<file path="config.mk">
export PLATFORM = ihp-sg13g2
export DESIGN_NAME = mem_lsu
export DESIGN_NICKNAME = d
export VERILOG_FILES = /design/src/rtl/lsu_pkg.sv /design/src/rtl/mem_lsu_ext.sv /design/src/rtl/mem_lsu.sv
export SDC_FILE = /design/constraint.sdc
export NUM_CORES = 1
export LEC_CHECK = 0
export BUFFER_PORTS_ARGS = -buffer_cell sg13g2_buf_2
export CAP_MARGIN = 15
export CORE_UTILIZATION = 45
export DETAILED_ROUTE_END_ITERATION = 10
export PLACE_DENSITY = 0.69
export SYNTH_ARGS = -nofsm -noshare
export SYNTH_HDL_FRONTEND = slang
export SYNTH_SLANG_ARGS = --single-unit
</file>
<file path="constraint.sdc">
create_clock -name clk -period 1.3 [get_ports clk]
set_input_delay 0.26 -clock clk [delete_from_list [all_inputs] [get_ports clk]]
set_output_delay 0.26 -clock clk [all_outputs]
set_load 0.05 [all_outputs]
</file>
<file path="src/rtl/lsu_pkg.sv">
// Shared definitions for the MEM-stage load/store unit: funct3 codes, FSM states, size decode.
// Latency: n/a (declarations only). Backpressure: n/a.
// Imported by mem_lsu and mem_lsu_ext.
package lsu_pkg;

    localparam logic [2:0] LB  = 3'b000;
    localparam logic [2:0] LH  = 3'b001;
    localparam logic [2:0] LW  = 3'b010;
    localparam logic [2:0] LBU = 3'b100;
    localparam logic [2:0] LHU = 3'b101;

    localparam logic [2:0] SB  = 3'b000;
    localparam logic [2:0] SH  = 3'b001;
    localparam logic [2:0] SW  = 3'b010;

    typedef enum logic [2:0] {
        IDLE,
        WRITE,
        READ,
        DRAIN,
        RESP
    } lsu_state_e;

    // Byte count of an access from funct3[1:0]; 11 is illegal and never reaches a beat.
    function automatic logic [2:0] lsu_size(input logic [1:0] size_code);
        case (size_code)
            2'b00:   return 3'd1;
            2'b01:   return 3'd2;
            default: return 3'd4;
        endcase
    endfunction

endpackage

</file>
<file path="src/rtl/mem_lsu_ext.sv">
// Load-data extension: picks B/H/W from captured bytes and sign- or zero-extends to 32 bits.
// Latency: combinational. Backpressure: none.
// Unknown funct3 yields 0.
module mem_lsu_ext
    import lsu_pkg::*;
(
    input  logic [31:0] cap_bytes,
    input  logic [2:0]  funct3,
    output logic [31:0] data
);

    always_comb begin
        data = 32'h0;
        case (funct3)
            LB:      data = {{24{cap_bytes[7]}},  cap_bytes[7:0]};
            LH:      data = {{16{cap_bytes[15]}}, cap_bytes[15:0]};
            LW:      data = cap_bytes;
            LBU:     data = {24'h0, cap_bytes[7:0]};
            LHU:     data = {16'h0, cap_bytes[15:0]};
            default: data = 32'h0;
        endcase
    end

endmodule

</file>
<file path="src/rtl/mem_lsu.sv">
// RV32I MEM-stage load/store unit: serialises B/H/W accesses onto an 8-bit DMEM port.
// Latency: store N+1, load N+2, error 1 cycle after acceptance (N = bytes).
// Backpressure: req_ready only in IDLE; busy covers acceptance..rsp; no rsp backpressure. Option: LSU_MISALIGN_TRAP_EN.
module mem_lsu
    import lsu_pkg::*;
#(
    parameter int A_WIDTH = 8
)
(
    input  logic               clk,
    input  logic               rst,

    input  logic               req_valid,
    output logic               req_ready,
    input  logic               req_we,
    input  logic [2:0]         req_funct3,
    input  logic [31:0]        req_addr,
    input  logic [31:0]        req_wdata,

    output logic               rsp_valid,
    output logic [31:0]        rsp_rdata,
    output logic               rsp_err,
    output logic               busy,

    output logic               dmem_cs,
    output logic               dmem_wen_ren,
    output logic [A_WIDTH-1:0] dmem_addr,
    output logic [7:0]         dmem_wdata,
    input  logic [7:0]         dmem_rdata
);

    lsu_state_e   state;
    logic [1:0]   cnt;
    logic [2:0]   size_q;
    logic [2:0]   f3_q;
    logic         we_q;
    logic [31:0]  wdata_q;
    logic [31:0]  cap_q;

    logic [2:0]   req_size;
    logic         req_bad;
    logic         last_beat;
    logic [1:0]   cnt_nxt;
    logic [1:0]   cnt_prv;
    logic [31:0]  ext_data;
    logic         unused_addr_hi;

    assign unused_addr_hi = ^req_addr[31:A_WIDTH];

    assign req_ready = (state == IDLE);
    assign busy      = (state != IDLE);

    assign cnt_nxt   = cnt + 2'd1;
    assign cnt_prv   = cnt - 2'd1;
    assign last_beat = ({1'b0, cnt} == (size_q - 3'd1));

    always_comb begin
        req_size = lsu_size(req_funct3[1:0]);
        if (req_we) begin
            req_bad = !(req_funct3 inside {SB, SH, SW});
        end else begin
            req_bad = !(req_funct3 inside {LB, LH, LW, LBU, LHU});
        end
`ifdef LSU_MISALIGN_TRAP_EN
        if ((req_size == 3'd2 && req_addr[0]) ||
            (req_size == 3'd4 && req_addr[1:0] != 2'b00)) begin
            req_bad = 1'b1;
        end
`endif
    end

    mem_lsu_ext u_ext (
        .cap_bytes (cap_q),
        .funct3    (f3_q),
        .data      (ext_data)
    );

    // Load data is only presented on a clean load completion.
    assign rsp_rdata = (rsp_valid && !rsp_err && !we_q) ? ext_data : 32'h0;

    always_ff @(posedge clk) begin
        if (rst) begin
            state        <= IDLE;
            cnt          <= 2'd0;
            size_q       <= 3'd0;
            f3_q         <= 3'd0;
            we_q         <= 1'b0;
            wdata_q      <= 32'h0;
            cap_q        <= 32'h0;
            dmem_cs      <= 1'b0;
            dmem_wen_ren <= 1'b0;
            dmem_addr    <= '0;
            dmem_wdata   <= 8'h0;
            rsp_valid    <= 1'b0;
            rsp_err      <= 1'b0;
        end else begin
            case (state)
                IDLE: begin
                    if (req_valid) begin
                        f3_q    <= req_funct3;
                        we_q    <= req_we;
                        wdata_q <= req_wdata;
                        size_q  <= req_size;
                        cnt     <= 2'd0;
                        cap_q   <= 32'h0;
                        if (req_bad) begin
                            state     <= RESP;
                            rsp_valid <= 1'b1;
                            rsp_err   <= 1'b1;
                        end else begin
                            state        <= req_we ? WRITE : READ;
                            dmem_cs      <= 1'b1;
                            dmem_wen_ren <= req_we;
                            dmem_addr    <= req_addr[A_WIDTH-1:0];
                            dmem_wdata   <= req_we ? req_wdata[7:0] : 8'h0;
                        end
                    end
                end

                WRITE: begin
                    if (last_beat) begin
                        state        <= RESP;
                        dmem_cs      <= 1'b0;
                        dmem_wen_ren <= 1'b0;
                        dmem_addr    <= '0;
                        dmem_wdata   <= 8'h0;
                        rsp_valid    <= 1'b1;
                    end else begin
                        cnt        <= cnt_nxt;
                        dmem_addr  <= dmem_addr + A_WIDTH'(1);
                        dmem_wdata <= wdata_q[{cnt_nxt, 3'b000} +: 8];
                    end
                end

                READ: begin
                    // DMEM returns a byte one cycle after its read beat.
                    if (cnt != 2'd0) begin
                        cap_q[{cnt_prv, 3'b000} +: 8] <= dmem_rdata;
                    end
                    if (last_beat) begin
                        state     <= DRAIN;
                        dmem_cs   <= 1'b0;
                        dmem_addr <= '0;
                    end else begin
                        cnt       <= cnt_nxt;
                        dmem_addr <= dmem_addr + A_WIDTH'(1);
                    end
                end

                DRAIN: begin
                    cap_q[{cnt, 3'b000} +: 8] <= dmem_rdata;
                    state     <= RESP;
                    rsp_valid <= 1'b1;
                end

                RESP: begin
                    state     <= IDLE;
                    rsp_valid <= 1'b0;
                    rsp_err   <= 1'b0;
                end

                default: state <= IDLE;
            endcase
        end
    end

endmodule

</file>
# --- After elaboration in Yosys (flattened, before gate mapping) ---
# Index checks and enable logic that the tools add are counted.
classes:
  n_reduce_logical: 30
  add_sub_neg: 6
  mux: 39
  shift: 5
  n_eq_ne: 22
ops:
  columns: ["op", "n"]
  rows:
  - ["$pmux 32 s5", 1]
  - ["$mux 32", 3]
  - ["$pmux 32 s3", 1]
  - ["$bwmux 32", 2]
  - ["$shift 8x7->32 const A", 2]
  - ["$shiftx 8x7->32", 2]
  - ["$mux 8", 7]
  - ["$pmux 8 s2", 2]
  - ["$shiftx 32x6->8", 1]
  - ["$reduce_and 3->1", 6]
  - ["$eq 3x3->1 const B", 5]
  - ["$neg 5->7", 2]
  - ["$eq 3x2->1 const B", 4]
  - ["$mux 3", 4]
  - ["$ne 2x2->1 const B", 6]
  - ["$pmux 3 s4", 1]
  - ["$reduce_and 4->1", 3]
  - ["$eq 3x1->1 const B", 3]
  - ["$logic_not 3->1", 3]
  - ["$mux 1", 9]
  - ["$reduce_bool 3->1", 3]
  - ["$add 8x1->8 const B", 1]
  - ["$reduce_bool 2->1", 4]
  - ["$mux 2", 3]
  - ["other kinds (17)", 24]
word_totals:
  inputBits: 79
  output_inout_bits: 54
  wordCells: 115
  reg_bits: 96

# --- Logic depth before layout (Yosys ltp) ---
# Gate-level depths: netlist (run 1).
logic_depth:
  word_depth: 7
  depth_mapped: 9

# --- Cells and area by module ---
# A second synthesis (run 1) with hierarchy kept.
unflattened:
  cells_unflattened: 726
  area_unflattened_um2: 10968.7
modules_own_cells:
  columns: ["module", "instances", "seq_area_each_um2", "cells_each", "area_each_um2"]
  rows:
  - ["mem_lsu", 1, 4653.9, 647, 10233.8]
  - ["mem_lsu_ext", 1, 0.0, 79, 734.8]

# --- Worst setup path after synthesis (run 1) ---
# No wires, ideal clock.
synth_path:
  kind: "register -> output"
  start: "register f3_q[0]"
  end: "output rsp_rdata[21]"
  t_required_ns: 1.040
  arrival_ns: 1.169
  setup_slack_ns: -0.129
  path_stages_with_launch: 8
  path_cell_list: "dfrbpq_1 > nor2_1 > buf_1 > and2_1 > buf_1 > buf_2 > nand2_1 > a21oi_1"
synth_between:
  elab_chain_cells: 3
  word_cells_on_any_way: 7
  cone_classes: "eq/ne (4); mux (2); reduce/logical (1)"
synth_rtl:
  columns: ["item", "line_no", "text"]
  rows:
  - ["start, declared", "mem_lsu.sv:35", "logic [2:0] f3_q;"]
  - ["start signal, assigned", "mem_lsu.sv:100", "f3_q <= req_funct3;"]
  - ["$eq 3x3->1, or another cell as far along", "mem_lsu_ext.sv:14", "case (funct3)"]
  - ["$pmux 32 s5 *", "mem_lsu_ext.sv:14", null]
  - ["$mux 32 *", "mem_lsu.sv:79", "assign rsp_rdata = (rsp_valid && !rsp_err && !we_q) ? ext_data : 32'h0;"]
  - ["end, declared", "mem_lsu.sv:21", "output logic [31:0] rsp_rdata,"]
# Every way passes the cells marked *; elsewhere a longest branch is shown, timed or not.

# --- Worst setup path in the final report (run 1) ---
layout_path:
  start: "register cap_q[7]"
  end: "output rsp_rdata[21]"
layout_between:
  elab_chain_cells: 2
layout_rtl:
  columns: ["item", "line_no", "text"]
  rows:
  - ["start, declared", "mem_lsu.sv:38", "logic [31:0] cap_q;"]
  - ["start signal, assigned by index", "mem_lsu.sv:138", "cap_q[{cnt_prv, 3'b000} +: 8] <= dmem_rdata;"]
  - ["start signal, assigned by index", "mem_lsu.sv:151", "cap_q[{cnt, 3'b000} +: 8] <= dmem_rdata;"]
  - ["$pmux 32 s5", "mem_lsu_ext.sv:14", null]
  - ["$mux 32", "mem_lsu.sv:79", null]
# Every way passes these cells.

==> metrics.txt, run 1 <==
run status finished with violations; failing checks fanout limit, setup timing; Crit Path Category register to output pin; HPWL after detailed placement between 15 and 20 mm; Design Area, Final ~0.014 sq mm; via count between 5000 and 6000; Setup Skew between 9 and 10 ps; CTS Hold Bufs 0; clock buffers created by TritonCTS 17; Largest delay share family, worst path buffers and inverters; Iter 0 DRT Violations between 300 and 400; number of instances on the worst hold path 3; Total Routed Length between 20 and 25 mm; Antenna Violating Nets Remaining 0; GR Overflow Total 0; maximum level of the CTS H-tree 4; power consumption 8.31 mW; Max Fanout on Critical Path 8; sequential fraction of the synthesis area 0.464; GR Util Metal2 0.243; area of the mapped netlist roughly 0.010 sq mm; RSZ-0062 raised after global routing true; synthesized flop and latch total between 90 and 100; buffering stage count on the worst path with inverters included 3; most common cell after layout, fill and taps aside sg13g2_nand2_1; number of I/O port buffers between 100 and 150; critical path launch point type register; # clock sinks 95; max-fanout violation count 1; number of antenna violations at the first check in global routing 0; Worst path most repeated cell sg13g2_buf_8; flop-to-flop setup slack around 20 ps; standard-cell row count 39; detail-routed via count per cell ~5.8; worst min-delay path category primary input to register; number of cells on the critical path 7; number of failing setup endpoints in the final timing report 32; Clk Latency, worst-skew pair approximately 300 ps; synthesized instance count 656; register area 0.00467 sq mm; x dimension of the die about 180 microns; multi-input gate area in the final layout around 0.005 sq mm; placed inst area 0.0120 sq mm; CTS tree done; average footprint of a synthesized cell between 15 and 20 sq um; share of cells above drive strength 1 0.266; final critical delay including setup and external delays about 1400 ps; maximum vdd drop approximately 14000 uV; global-route wire length before repair roughly 35 mm; Initial Utilization 0.457; achievable clock frequency between 600 and 700 MHz; area of the core between 0.02 and 0.025 sq mm; crit share post-route 1.10; nets just over 1000; Leakage Power approximately 610 nW; pin count of the biggest net entering global routing 17; fraction of the core area covered by cells at the end of the flow 0.628; cell with the biggest individual delay on the critical path sg13g2_dfrbpq_2; number of buffers between clock root and the deepest sink 2; combined global-route utilization of all metal layers 0.0906; routability-driven placement congestion ratio ~0.52; Metal4 Use GR 0.00331; Detailed Routing Iterations Pass 1 4; Maximum Capacitance Violations 0; most used cells in the layout excluding fill and tap cells sg13g2_nand2_1, sg13g2_buf_2, sg13g2_tiehi; final hold vios 0; WL per Instance 24.2 microns; Top Ports 133; Root Buffer sg13g2_buf_8; capture point of the critical path rsp_rdata[21]; CP Capture Type output pin; number of tap cells added at floorplan 0; worst rel slew slack 0.864; reg-to-reg critical path startpoint size_q[2]$_SDFFE_PP0P_; WP data arrival about 1200 ps; smallest setup slack after layout -135 ps; Vert. Die Dim 184 microns; Syn. warnings 1; cells on worst reg2reg path 6; Worst Setup SP cap_q[7]$_SDFFE_PP0P_; relative area change from synthesis to final layout 37.4%; busiest layer in global routing Metal2; clock-pin slew reported for the worst setup and hold paths after clock tree synthesis approximately 30 ps; Power Density between 600 and 700 mW/mm^2; transition time at the pin with the least slew margin ~340 ps; sequence of cells on the critical path inv_4 -> nor2_2 -> a21oi_1 -> or3_1 -> buf_8 -> a21oi_2 -> buf_8; Cell variety after synth 35; ant diodes 0; count of filler cells inserted in the layout between 1000 and 1500; Metal3 track utilization from global routing 0.130; Worst path max stage delay ~200 ps; Total Die Area around 0.034 sq mm; leading register cell type out of synthesis sg13g2_dfrbpq_1; number of global-route vias before repair 5482; number of max-slew violations in the final report 0; DRC Markers 0; required time of the critical path around 1000 ps; destination of the worst register-to-register timing path state[0]$_SDFFE_PP0P_
==> worst min-delay path by stage <==
stage | from | to | slack (ps)
floorplan | cap_q[0]$_SDFFE_PP0P_ | cap_q[0]$_SDFFE_PP0P_ | 280
global placement | wdata_q[18]$_SDFFE_PP0P_ | wdata_q[18]$_SDFFE_PP0P_ | 290
detailed placement | cap_q[16]$_SDFFE_PP0P_ | cap_q[16]$_SDFFE_PP0P_ | 290
CTS | req_wdata[25] | wdata_q[25]$_SDFFE_PP0P_ | 120
global route | req_wdata[18] | wdata_q[18]$_SDFFE_PP0P_ | 110
finish | req_wdata[25] | wdata_q[25]$_SDFFE_PP0P_ | 130
==> tightest hold or removal path: stages <==
cell and delay (ps):
sg13g2_buf_2 60, sg13g2_nand2_1 30, sg13g2_a21oi_1 50
==> cells by family (layout without fill, tap and decap cells) <==
group,count (synthesis),count (layout),share of synthesized area
other cells,1,95,0.000724
flops,95,95,0.464
mux,14,14,0.0412
buf+inv,89,270,0.0686
simple gates,265,265,0.226
compound gates,189,189,0.195
xor+xnor,3,3,0.00434
==> where the power goes <==
group	internal [mW]	total (mW)	switching, mW
clock	1.84	2.73	0.884
combinational	0.531	1.27	0.734
sequential	4.21	4.32	0.101
==> flip-flops by register name, summed over array words and instances (netlist names), 2 cells and up <==
signal,flops
dmem_wdata,8
state,3
dmem_addr,8
f3_q,2
cap_q,32
cnt,2
wdata_q,32
size_q,3
==> area by class of cell <==
cell class / count / share of cell area
Multi-Input combinational cell: 471 / 0.354
Sequential cell: 95 / 0.339
Timing Repair Buffer: 219 / 0.189
Clock buffer: 17 / 0.0544
Tie cell: 95 / 0.0500
Inverter: 33 / 0.0141
Clock inverter: 1 / 0.000395
==> metal layers <==
metal,wire [microns],vias to the layer above,part of all wire
Metal3,9090,164,0.40
Metal4,1080,4,0.048
Metal5,8,-,0.00036
Metal2,12300,2397,0.55
Metal1,-,2802,-
==> per-stage QoR <==
stage	setup WS, ps	hold WS [ps]	TNS (ps)	cells
floorplan	-63.7	275	-142	750
global placement	44.5	286	0	887
detailed placement	-65.0	291	-389	891
CTS	-85.2	115	-1790	922
global route	-218	110	-5580	931
finish	-135	129	-2880	931
==> cell usage after synthesis, drive strengths merged, types with 5 or more instances <==
cell	count	area share
a22oi	28	0.030
a21o	31	0.039
mux2	6	0.011
a21oi	88	0.080
mux4	8	0.030
nand2b	5	0.0045
or2	5	0.0045
nand3	24	0.022
nor4	12	0.021
a221oi	14	0.020
buf	56	0.050
and2	21	0.019
dfrbpq	95	0.46
o21ai	28	0.025
nand2	138	0.10
nor2	26	0.020
or3	6	0.0076
nor2b	14	0.013
nor3	9	0.0089
inv	33	0.018
==> what timing repair did <==
item / CTS / global route
pin swaps: 9 / 18
gates resized for setup: 120 / 34
endpoints found under the setup margin: 46 / 102
setup buffers: 13 / 9
Power figures use the tool's default switching activity.
==> run 2, diff against run 1 <==
--- a/config.mk
+++ b/config.mk
@@ -7,9 +7,11 @@
 export LEC_CHECK = 0
 export BUFFER_PORTS_ARGS = -buffer_cell sg13g2_buf_2
 export CAP_MARGIN = 15
-export CORE_UTILIZATION = 45
+export CELL_PAD_IN_SITES_DETAIL_PLACEMENT = 0
+export CELL_PAD_IN_SITES_GLOBAL_PLACEMENT = 2
+export CORE_UTILIZATION = 35
 export DETAILED_ROUTE_END_ITERATION = 10
-export PLACE_DENSITY = 0.69
+export PLACE_DENSITY_LB_ADDON = 0.1
 export SYNTH_ARGS = -nofsm -noshare
 export SYNTH_HDL_FRONTEND = slang
 export SYNTH_SLANG_ARGS = --single-unit
==> constraint.sdc (replaced) <==
create_clock -name clk -period 1.3 [get_ports clk]
set_input_delay 0.26 -clock clk [delete_from_list [all_inputs] [get_ports clk]]
set_output_delay 0.26 -clock clk [all_outputs]
set_load 0.1 [all_outputs]
==> run 2 against run 1 <==
The run still ends with fanout limit, setup timing unresolved. Die area increased by 23%. Largest cell class unchanged. Combinational power up 9%. Setup slack got worse by 35 ps. Final cell count up 0.97%. Clock-buffer cell count up 13. Sequential cell count did not move. Via count fell by 2.8%. Sequential power about the same. Sequential share of layout area decreased by 1.5 points. Cell area up 4.8%. Register-to-register slack better by 80 ps.
==> metrics.txt, run 2 (synthesized netlist as in run 1, its figures left out) <==
combined global-route utilization of all metal layers 0.0775 (was 0.0906); total Metal3 wirelength after detailed routing 10.7 mm (was 9.09 mm); number of global-route vias before repair 5595 (was 5482); number of I/O port buffers 108 (unchanged); maximum vdd drop 14300 uV (was 13800 uV); Power Density 596 mW/mm^2 (was 603 mW/mm^2); x dimension of the die 204 microns (was 184 microns); number of antenna violations at the first check in global routing 0 (unchanged); Clk Latency, worst-skew pair 300 ps (about the same); Maximum Capacitance Violations 0 (unchanged); required time of the critical path 1040 ps (about the same); sequence of cells on the critical path nor2b_1 -> a22oi_1 -> nor2_2 -> buf_16 (was inv_4 -> nor2_2 -> a21oi_1 -> or3_1 -> buf_8 -> a21oi_2 -> buf_8); CTS tree done (unchanged); CP Capture Type output pin (unchanged); Iter 0 DRT Violations 181 (was 320); Total Neg Setup Slack -3960 ps (was -2880 ps); number of buffers between clock root and the deepest sink 2 (unchanged); failing checks fanout limit, setup timing (unchanged); global-route wire length before repair 37.1 mm (was 35.5 mm); Setup Skew 5.06 ps (was 9.48 ps); Worst path max stage delay 280 ps (was 200 ps); DRC Markers 0 (unchanged); nets 1007 (was 1011); clock-pin slew reported for the worst setup and hold paths after clock tree synthesis 30 ps (about the same); number of tap cells added at floorplan 0 (unchanged); Total Die Area 0.0417 sq mm (was 0.0340 sq mm); most common cell after layout, fill and taps aside sg13g2_nand2_1 (unchanged); standard-cell row count 44 (was 39); setup slack at placement -0.831 ps (was -65.0 ps); Max Fanout on Critical Path 7 (was 8); registers with the most flip-flops cap_q: 32 flops, wdata_q: 32 flops (unchanged); run status finished with violations (unchanged); Hold Worst Slack 136 ps (was 129 ps); Largest delay share family, worst path simple AND/OR/NAND/NOR gates (was buffers and inverters); Top Ports 133 (unchanged); Leakage Power 959 nW (was 605 nW); detail-routed via count per cell 5.55 (was 5.76); cells on worst reg2reg path 8 (was 6); cell with the biggest individual delay on the critical path sg13g2_nor2b_1 (was sg13g2_dfrbpq_2); number of failing setup endpoints in the final timing report 32 (unchanged); Metal4 WL post-DR 316 microns (was 1.08 mm); number of max-slew violations in the final report 0 (unchanged); Total Routed Length 23.8 mm (was 22.5 mm); # clock sinks 95 (unchanged); maximum level of the CTS H-tree 4 (unchanged); final hold vios 0 (unchanged); buffering stage count on the worst path with inverters included 1 (was 3); clock buffers created by TritonCTS 17 (unchanged); Antenna Violating Nets Remaining 0 (unchanged); share of cells above drive strength 1 0.252 (was 0.266); WL per Instance 25.3 microns (was 24.2 microns); final critical delay including setup and external delays 1470 ps (was 1440 ps); count of filler cells inserted in the layout 1642 (was 1145); transition time at the pin with the least slew margin 393 ps (was 340 ps); via count 5219 (was 5367); Vert. Die Dim 204 microns (was 184 microns); area of the core 0.0281 sq mm (was 0.0219 sq mm); crit share post-route 1.13 (was 1.10); ant diodes 0 (unchanged); Crit Path Category register to output pin (unchanged); Detailed Routing Iterations Pass 1 4 (unchanged); GR Overflow Total 0 (unchanged); fraction of the core area covered by cells at the end of the flow 0.514 (was 0.628); number of cells on the critical path 4 (was 7); RSZ-0062 raised after global routing true (unchanged); Routed Metal2 length 12.8 mm (was 12.3 mm); worst rel slew slack 0.843 (was 0.864); WP data arrival 1210 ps (was 1180 ps); relative area change from synthesis to final layout 43.9% (was 37.4%); most used cells in the layout excluding fill and tap cells sg13g2_nand2_1, sg13g2_buf_2, sg13g2_tiehi (unchanged); pin count of the biggest net entering global routing 17 (unchanged); Root Buffer sg13g2_buf_8 (unchanged); worst min-delay path category primary input to register (unchanged); achievable clock frequency 680 MHz (was 697 MHz); smallest setup slack after layout -170 ps (was -135 ps); critical path launch point type register (unchanged); HPWL after detailed placement 18.8 mm (was 17.0 mm); number of instances on the worst hold path 3 (unchanged); routability-driven placement congestion ratio 0.527 (was 0.522); Initial Utilization 0.357 (was 0.457); max-fanout violation count 1 (unchanged)
run 2: cell types whose count changed in the layout (fill, tap and decap cells not counted), moves of 4 or more:
cell,previous run,this run
sg13g2_and2_1,16,12
sg13g2_and2_2,5,9
sg13g2_buf_1,56,83
sg13g2_buf_16,16,49
sg13g2_buf_2,105,98
sg13g2_buf_4,14,7
sg13g2_buf_8,45,8
sg13g2_dfrbpq_1,87,82
sg13g2_dfrbpq_2,8,13
run 2: where the power goes:
| group | switching (mW) | internal, mW |
|---|---|---|
| clock | 0.936 | 1.96 |
| combinational | 0.862 | 0.519 |
| sequential | 0.111 | 4.22 |
| total | 1.91 | 6.69 |
run 2: timing repair:
| action | CTS | global route |
|---|---|---|
| resized for setup | 27 | 16 |
| pin swaps | 15 | 8 |
| hold endpoints to repair | 0 | 0 |
| endpoints found under the setup margin | 41 | 89 |
| setup buffers | 6 | 7 |
| hold buffers | 0 | 0 |
run 2: worst paths after layout:
kind,slack (ps),startpoint,to
hold reg to reg,300,wdata_q[9]$_SDFFE_PP0P_,wdata_q[9]$_SDFFE_PP0P_
setup reg to reg,100,size_q[2]$_SDFFE_PP0P_,dmem_addr[7]$_SDFFE_PP0P_
hold / removal,140,req_wdata[14],wdata_q[14]$_SDFFE_PP0P_
setup / recovery,-170,f3_q[0]$_SDFFE_PP0P_,rsp_rdata[14]
run 2: layout make-up:
| class | count | area, sq um | area share |
|---|---|---|---|
| timing repair buffer | 215 | 3160 | 0.219 |
| tie | 95 | 689 | 0.0478 |
| sequential | 95 | 4680 | 0.324 |
| clock buffer | 30 | 844 | 0.0584 |
| inverter | 33 | 192 | 0.0133 |
| clock inverter | 1 | 5.44 | 0.000377 |
| multi-input combinational | 471 | 4870 | 0.337 |
run 2: per-layer routing:
layer | global-route usage | vias up | part of all wire
Metal5 | 0 | - | 0
Metal1 | - | 2803 | -
Metal2 | 0.192 | 2358 | 0.54
Metal3 | 0.125 | 58 | 0.45
Metal4 | 0 | 0 | 0.013
run 2: worst min-delay path, cell delays in order:
cell and delay, ps:
sg13g2_buf_2 60, sg13g2_nand2_1 30, sg13g2_a21oi_1 50
run 2: stage by stage:
step	std cells	power [mW]	cell area, sq um
after floorplan	750	5.27	10900
after global routing	940	8.92	14400
after detailed placement	897	5.68	13300
final	940	8.60	14400
after CTS	934	8.65	14300
after global placement	897	5.65	13300
==> run 3, diff against run 2 <==
--- a/config.mk
+++ b/config.mk
@@ -9,9 +9,10 @@
 export CAP_MARGIN = 15
 export CELL_PAD_IN_SITES_DETAIL_PLACEMENT = 0
 export CELL_PAD_IN_SITES_GLOBAL_PLACEMENT = 2
-export CORE_UTILIZATION = 35
+export CORE_UTILIZATION = 36
 export DETAILED_ROUTE_END_ITERATION = 10
 export PLACE_DENSITY_LB_ADDON = 0.1
 export SYNTH_ARGS = -nofsm -noshare
 export SYNTH_HDL_FRONTEND = slang
+export SYNTH_HIERARCHICAL = 1
 export SYNTH_SLANG_ARGS = --single-unit
==> run 3 against run 2 <==
The flow still finishes with violations (fanout limit, setup timing). Maximum frequency down 3.0%. Register-to-register slack worse by 40 ps. Clock-buffer cell count down 1. Critical path depth up 3. Final cell count up 9.8%. Critical path type unchanged. Non-clock buffer count up 32. Largest cell class unchanged. Sequential share of layout area down 2.6 points. Clock power about the same. Hold slack worse by 6.5 ps.
==> metrics.txt, run 3 <==
number of cells on the critical path 7 (was 4); area share of the largest cell type after synthesis 0.424 (was 0.464); HPWL after detailed placement 21.7 mm (was 18.8 mm); Clk Latency, worst-skew pair 300 ps (about the same); Iter 0 DRT Violations 386 (was 181); crit share post-route 1.17 (was 1.13); Worst path max stage delay 190 ps (was 280 ps); Antenna Violating Nets Remaining 0 (unchanged); via count 6050 (was 5219); number of failing setup endpoints in the final timing report 32 (unchanged); standard-cell row count 45 (was 44); # placed instances 985 (was 897); # clock sinks 95 (unchanged); Cell variety after synth 39 (was 35); worst min-delay path category primary input to register (unchanged); relative area change from synthesis to final layout 43.3% (was 43.9%); share of cells above drive strength 1 0.275 (was 0.252); Setup Skew 4.09 ps (was 5.06 ps); worst rel slew slack 0.884 (was 0.843); Metal3 track utilization from global routing 0.129 (was 0.125); Total Die Area 0.0439 sq mm (was 0.0417 sq mm); Largest delay share family, worst path buffers and inverters (was simple AND/OR/NAND/NOR gates); Non-Filler Instances 1032 (was 940); Crit Path Category register to output pin (unchanged); WL per Instance 26.4 microns (was 25.3 microns); most instantiated library cell after synthesis sg13g2_nand2_1 (unchanged); Max Fanout on Critical Path 8 (was 7); global-route wire length before repair 42.5 mm (was 37.1 mm); number of max-slew violations in the final report 0 (unchanged); number of buffers between clock root and the deepest sink 2 (unchanged); leading register cell type out of synthesis sg13g2_dfrbpq_1 (unchanged); DRC Markers 0 (unchanged); run status finished with violations (unchanged); register area 0.00468 sq mm (about the same); setup slack at placement -20.7 ps (was -0.831 ps); commonest cells in the netlist sg13g2_nand2_1, sg13g2_a21oi_1, sg13g2_dfrbpq_1, sg13g2_and2_1, sg13g2_buf_1 (was sg13g2_nand2_1, sg13g2_dfrbpq_1, sg13g2_a21oi_1, sg13g2_buf_1); total Metal3 wirelength after detailed routing 11.6 mm (was 10.7 mm); Metal4 Use GR 0.00140 (was 0); WP data arrival 1260 ps (was 1210 ps); average footprint of a synthesized cell 15.1 sq um (was 15.3 sq um); final hold vios 0 (unchanged); area of the mapped netlist 0.0110 sq mm (was 0.0100 sq mm); Leakage Power 995 nW (was 959 nW); GR Util Metal2 0.211 (was 0.192); maximum vdd drop 23100 uV (was 14300 uV); cells on worst reg2reg path 6 (was 8); Total Routed Length 27.3 mm (was 23.8 mm); routability-driven placement congestion ratio 0.548 (was 0.527); ant diodes 0 (unchanged); nets 1100 (was 1007); clock buffers created by TritonCTS 17 (unchanged); count of filler cells inserted in the layout 1690 (was 1642); Vert. Die Dim 210 microns (was 204 microns); x dimension of the die 210 microns (was 204 microns); required time of the critical path 1040 ps (about the same); Root Buffer sg13g2_buf_8 (unchanged); number of I/O port buffers 108 (unchanged); number of global-route vias before repair 6202 (was 5595); transition time at the pin with the least slew margin 290 ps (was 393 ps); multi-input gate area in the final layout 0.00580 sq mm (was 0.00487 sq mm); critical path launch point type register (unchanged); number of tap cells added at floorplan 0 (unchanged); Syn. warnings 4 (was 1); synthesized instance count 726 (was 656); Metal4 WL post-DR 643 microns (was 316 microns); largest cells by area after synthesis sg13g2_dfrbpq_1, sg13g2_a21oi_1, sg13g2_nand2_1 (was sg13g2_dfrbpq_1, sg13g2_nand2_1, sg13g2_a21oi_1); buffering stage count on the worst path with inverters included 3 (was 1); final critical delay including setup and external delays 1520 ps (was 1470 ps); registers with the most flip-flops cap_q: 32 flops, wdata_q: 32 flops (unchanged); library cell with the largest summed area after synthesis sg13g2_dfrbpq_1 (unchanged); Power Density 582 mW/mm^2 (was 596 mW/mm^2); cell with the biggest individual delay on the critical path sg13g2_dfrbpq_2 (was sg13g2_nor2b_1); RSZ-0062 raised after global routing true (unchanged); number of instances on the worst hold path 3 (unchanged); clock-pin slew reported for the worst setup and hold paths after clock tree synthesis 30 ps (about the same); sequence of cells on the critical path buf_8 -> nor2b_2 -> buf_4 -> a21oi_1 -> o21ai_1 -> and2_2 -> buf_16 (was nor2b_1 -> a22oi_1 -> nor2_2 -> buf_16); most common cell after layout, fill and taps aside sg13g2_buf_2 (was sg13g2_nand2_1); Maximum Capacitance Violations 0 (unchanged); detail-routed via count per cell 5.86 (was 5.55); max-fanout violation count 1 (unchanged); achievable clock frequency 660 MHz (was 680 MHz); area of the core 0.0296 sq mm (was 0.0281 sq mm); Initial Utilization 0.370 (was 0.357); combined global-route utilization of all metal layers 0.0831 (was 0.0775); sequential fraction of the synthesis area 0.424 (was 0.464); smallest setup slack after layout -216 ps (was -170 ps); busiest layer in global routing Metal2 (unchanged); CTS tree done (unchanged); most used cells in the layout excluding fill and tap cells sg13g2_buf_2, sg13g2_a21oi_1, sg13g2_buf_1 (was sg13g2_nand2_1, sg13g2_buf_2, sg13g2_tiehi); failing checks fanout limit, setup timing (unchanged); Top Ports 133 (unchanged); GR Overflow Total 0 (unchanged); CP Capture Type output pin (unchanged); Detailed Routing Iterations Pass 1 4 (unchanged); synthesized flop and latch total 95 (unchanged); maximum level of the CTS H-tree 4 (unchanged); number of antenna violations at the first check in global routing 0 (unchanged); pin count of the biggest net entering global routing 17 (unchanged); fraction of the core area covered by cells at the end of the flow 0.530 (was 0.514); Routed Metal2 length 15.0 mm (was 12.8 mm)
## run 3: cell count changes after synthesis, sizes merged, moves of 12 or more
cell	delta
a21oi	+16
inv	-18
and2	+36
a221oi	+12
nand2	-28
## run 3: layer usage
metal,up-vias,part of all wire
Metal1,3164,-
Metal2,2755,0.55
Metal3,131,0.43
Metal4,0,0.024
Metal5,-,0
## run 3: what timing repair did
item                                    4_1_cts  5_1_grt
pin swaps                                    17       15
hold endpoints to repair                      0        0
setup buffers                                10        8
resized for setup                            36       11
hold buffers                                  0        0
endpoints found under the setup margin       44       66
## run 3: worst paths after layout
path,slack (ps),endpoint,from
setup / recovery,-220,rsp_rdata[14],size_q[2]$_SDFFE_PP0P_
hold / removal,130,wdata_q[23]$_SDFFE_PP0P_,req_wdata[23]
setup reg to reg,60,dmem_wdata[2]$_SDFFE_PP0P_,cnt[0]$_SDFFE_PP0P_
hold reg to reg,300,wdata_q[11]$_SDFFE_PP0P_,wdata_q[11]$_SDFFE_PP0P_
## run 3: stage by stage
| stage | TNS [ps] | power [mW] | hold WS [ps] | area (sq um) |
|---|---|---|---|---|
| 6_report | -5040 | 9.15 | 129 | 15700 |
| 5_1_grt | -7810 | 9.52 | 104 | 15700 |
| 4_1_cts | -5550 | 9.20 | 103 | 15600 |
| 3_5_place_dp | -34.3 | 6.23 | 288 | 14500 |
| 3_3_place_gp | 0 | 6.19 | 285 | 14500 |
| 2_1_floorplan | -1680 | 5.70 | 277 | 12000 |
## run 3: tightest hold or removal path: stages
cell	delay [ps]
sg13g2_buf_2	60
sg13g2_nand2_2	30
sg13g2_a21oi_1	40
## run 3: cell type report
| class | count | share of cell area |
|---|---|---|
| multi-input cells | 550 | 0.369 |
| flip-flops and latches | 95 | 0.298 |
| repair buffers | 247 | 0.230 |
| clock buffers | 29 | 0.0532 |
| tie cells | 95 | 0.0439 |
| inverters | 15 | 0.00566 |
| clock inverters | 1 | 0.000346 |
## run 3: cells by family (layout without fill, tap and decap cells)
| kind of cell | Yosys count | in the layout | synth area share |
|---|---|---|---|
| AND/OR/NAND/NOR | 306 | 306 | 0.247 |
| AO/OA/AOI/OAI | 222 | 222 | 0.210 |
| flip-flops | 95 | 95 | 0.424 |
| buffers and inverters | 80 | 292 | 0.0680 |
| multiplexers | 18 | 18 | 0.0443 |
| XOR/XNOR | 4 | 4 | 0.00529 |
| other | 1 | 95 | 0.000662 |
## run 3: report_power, final
part,switching (mW),internal (mW),total (mW)
logic,1.13,0.766,1.90
registers,0.125,4.27,4.39
clock network,0.915,1.95,2.86
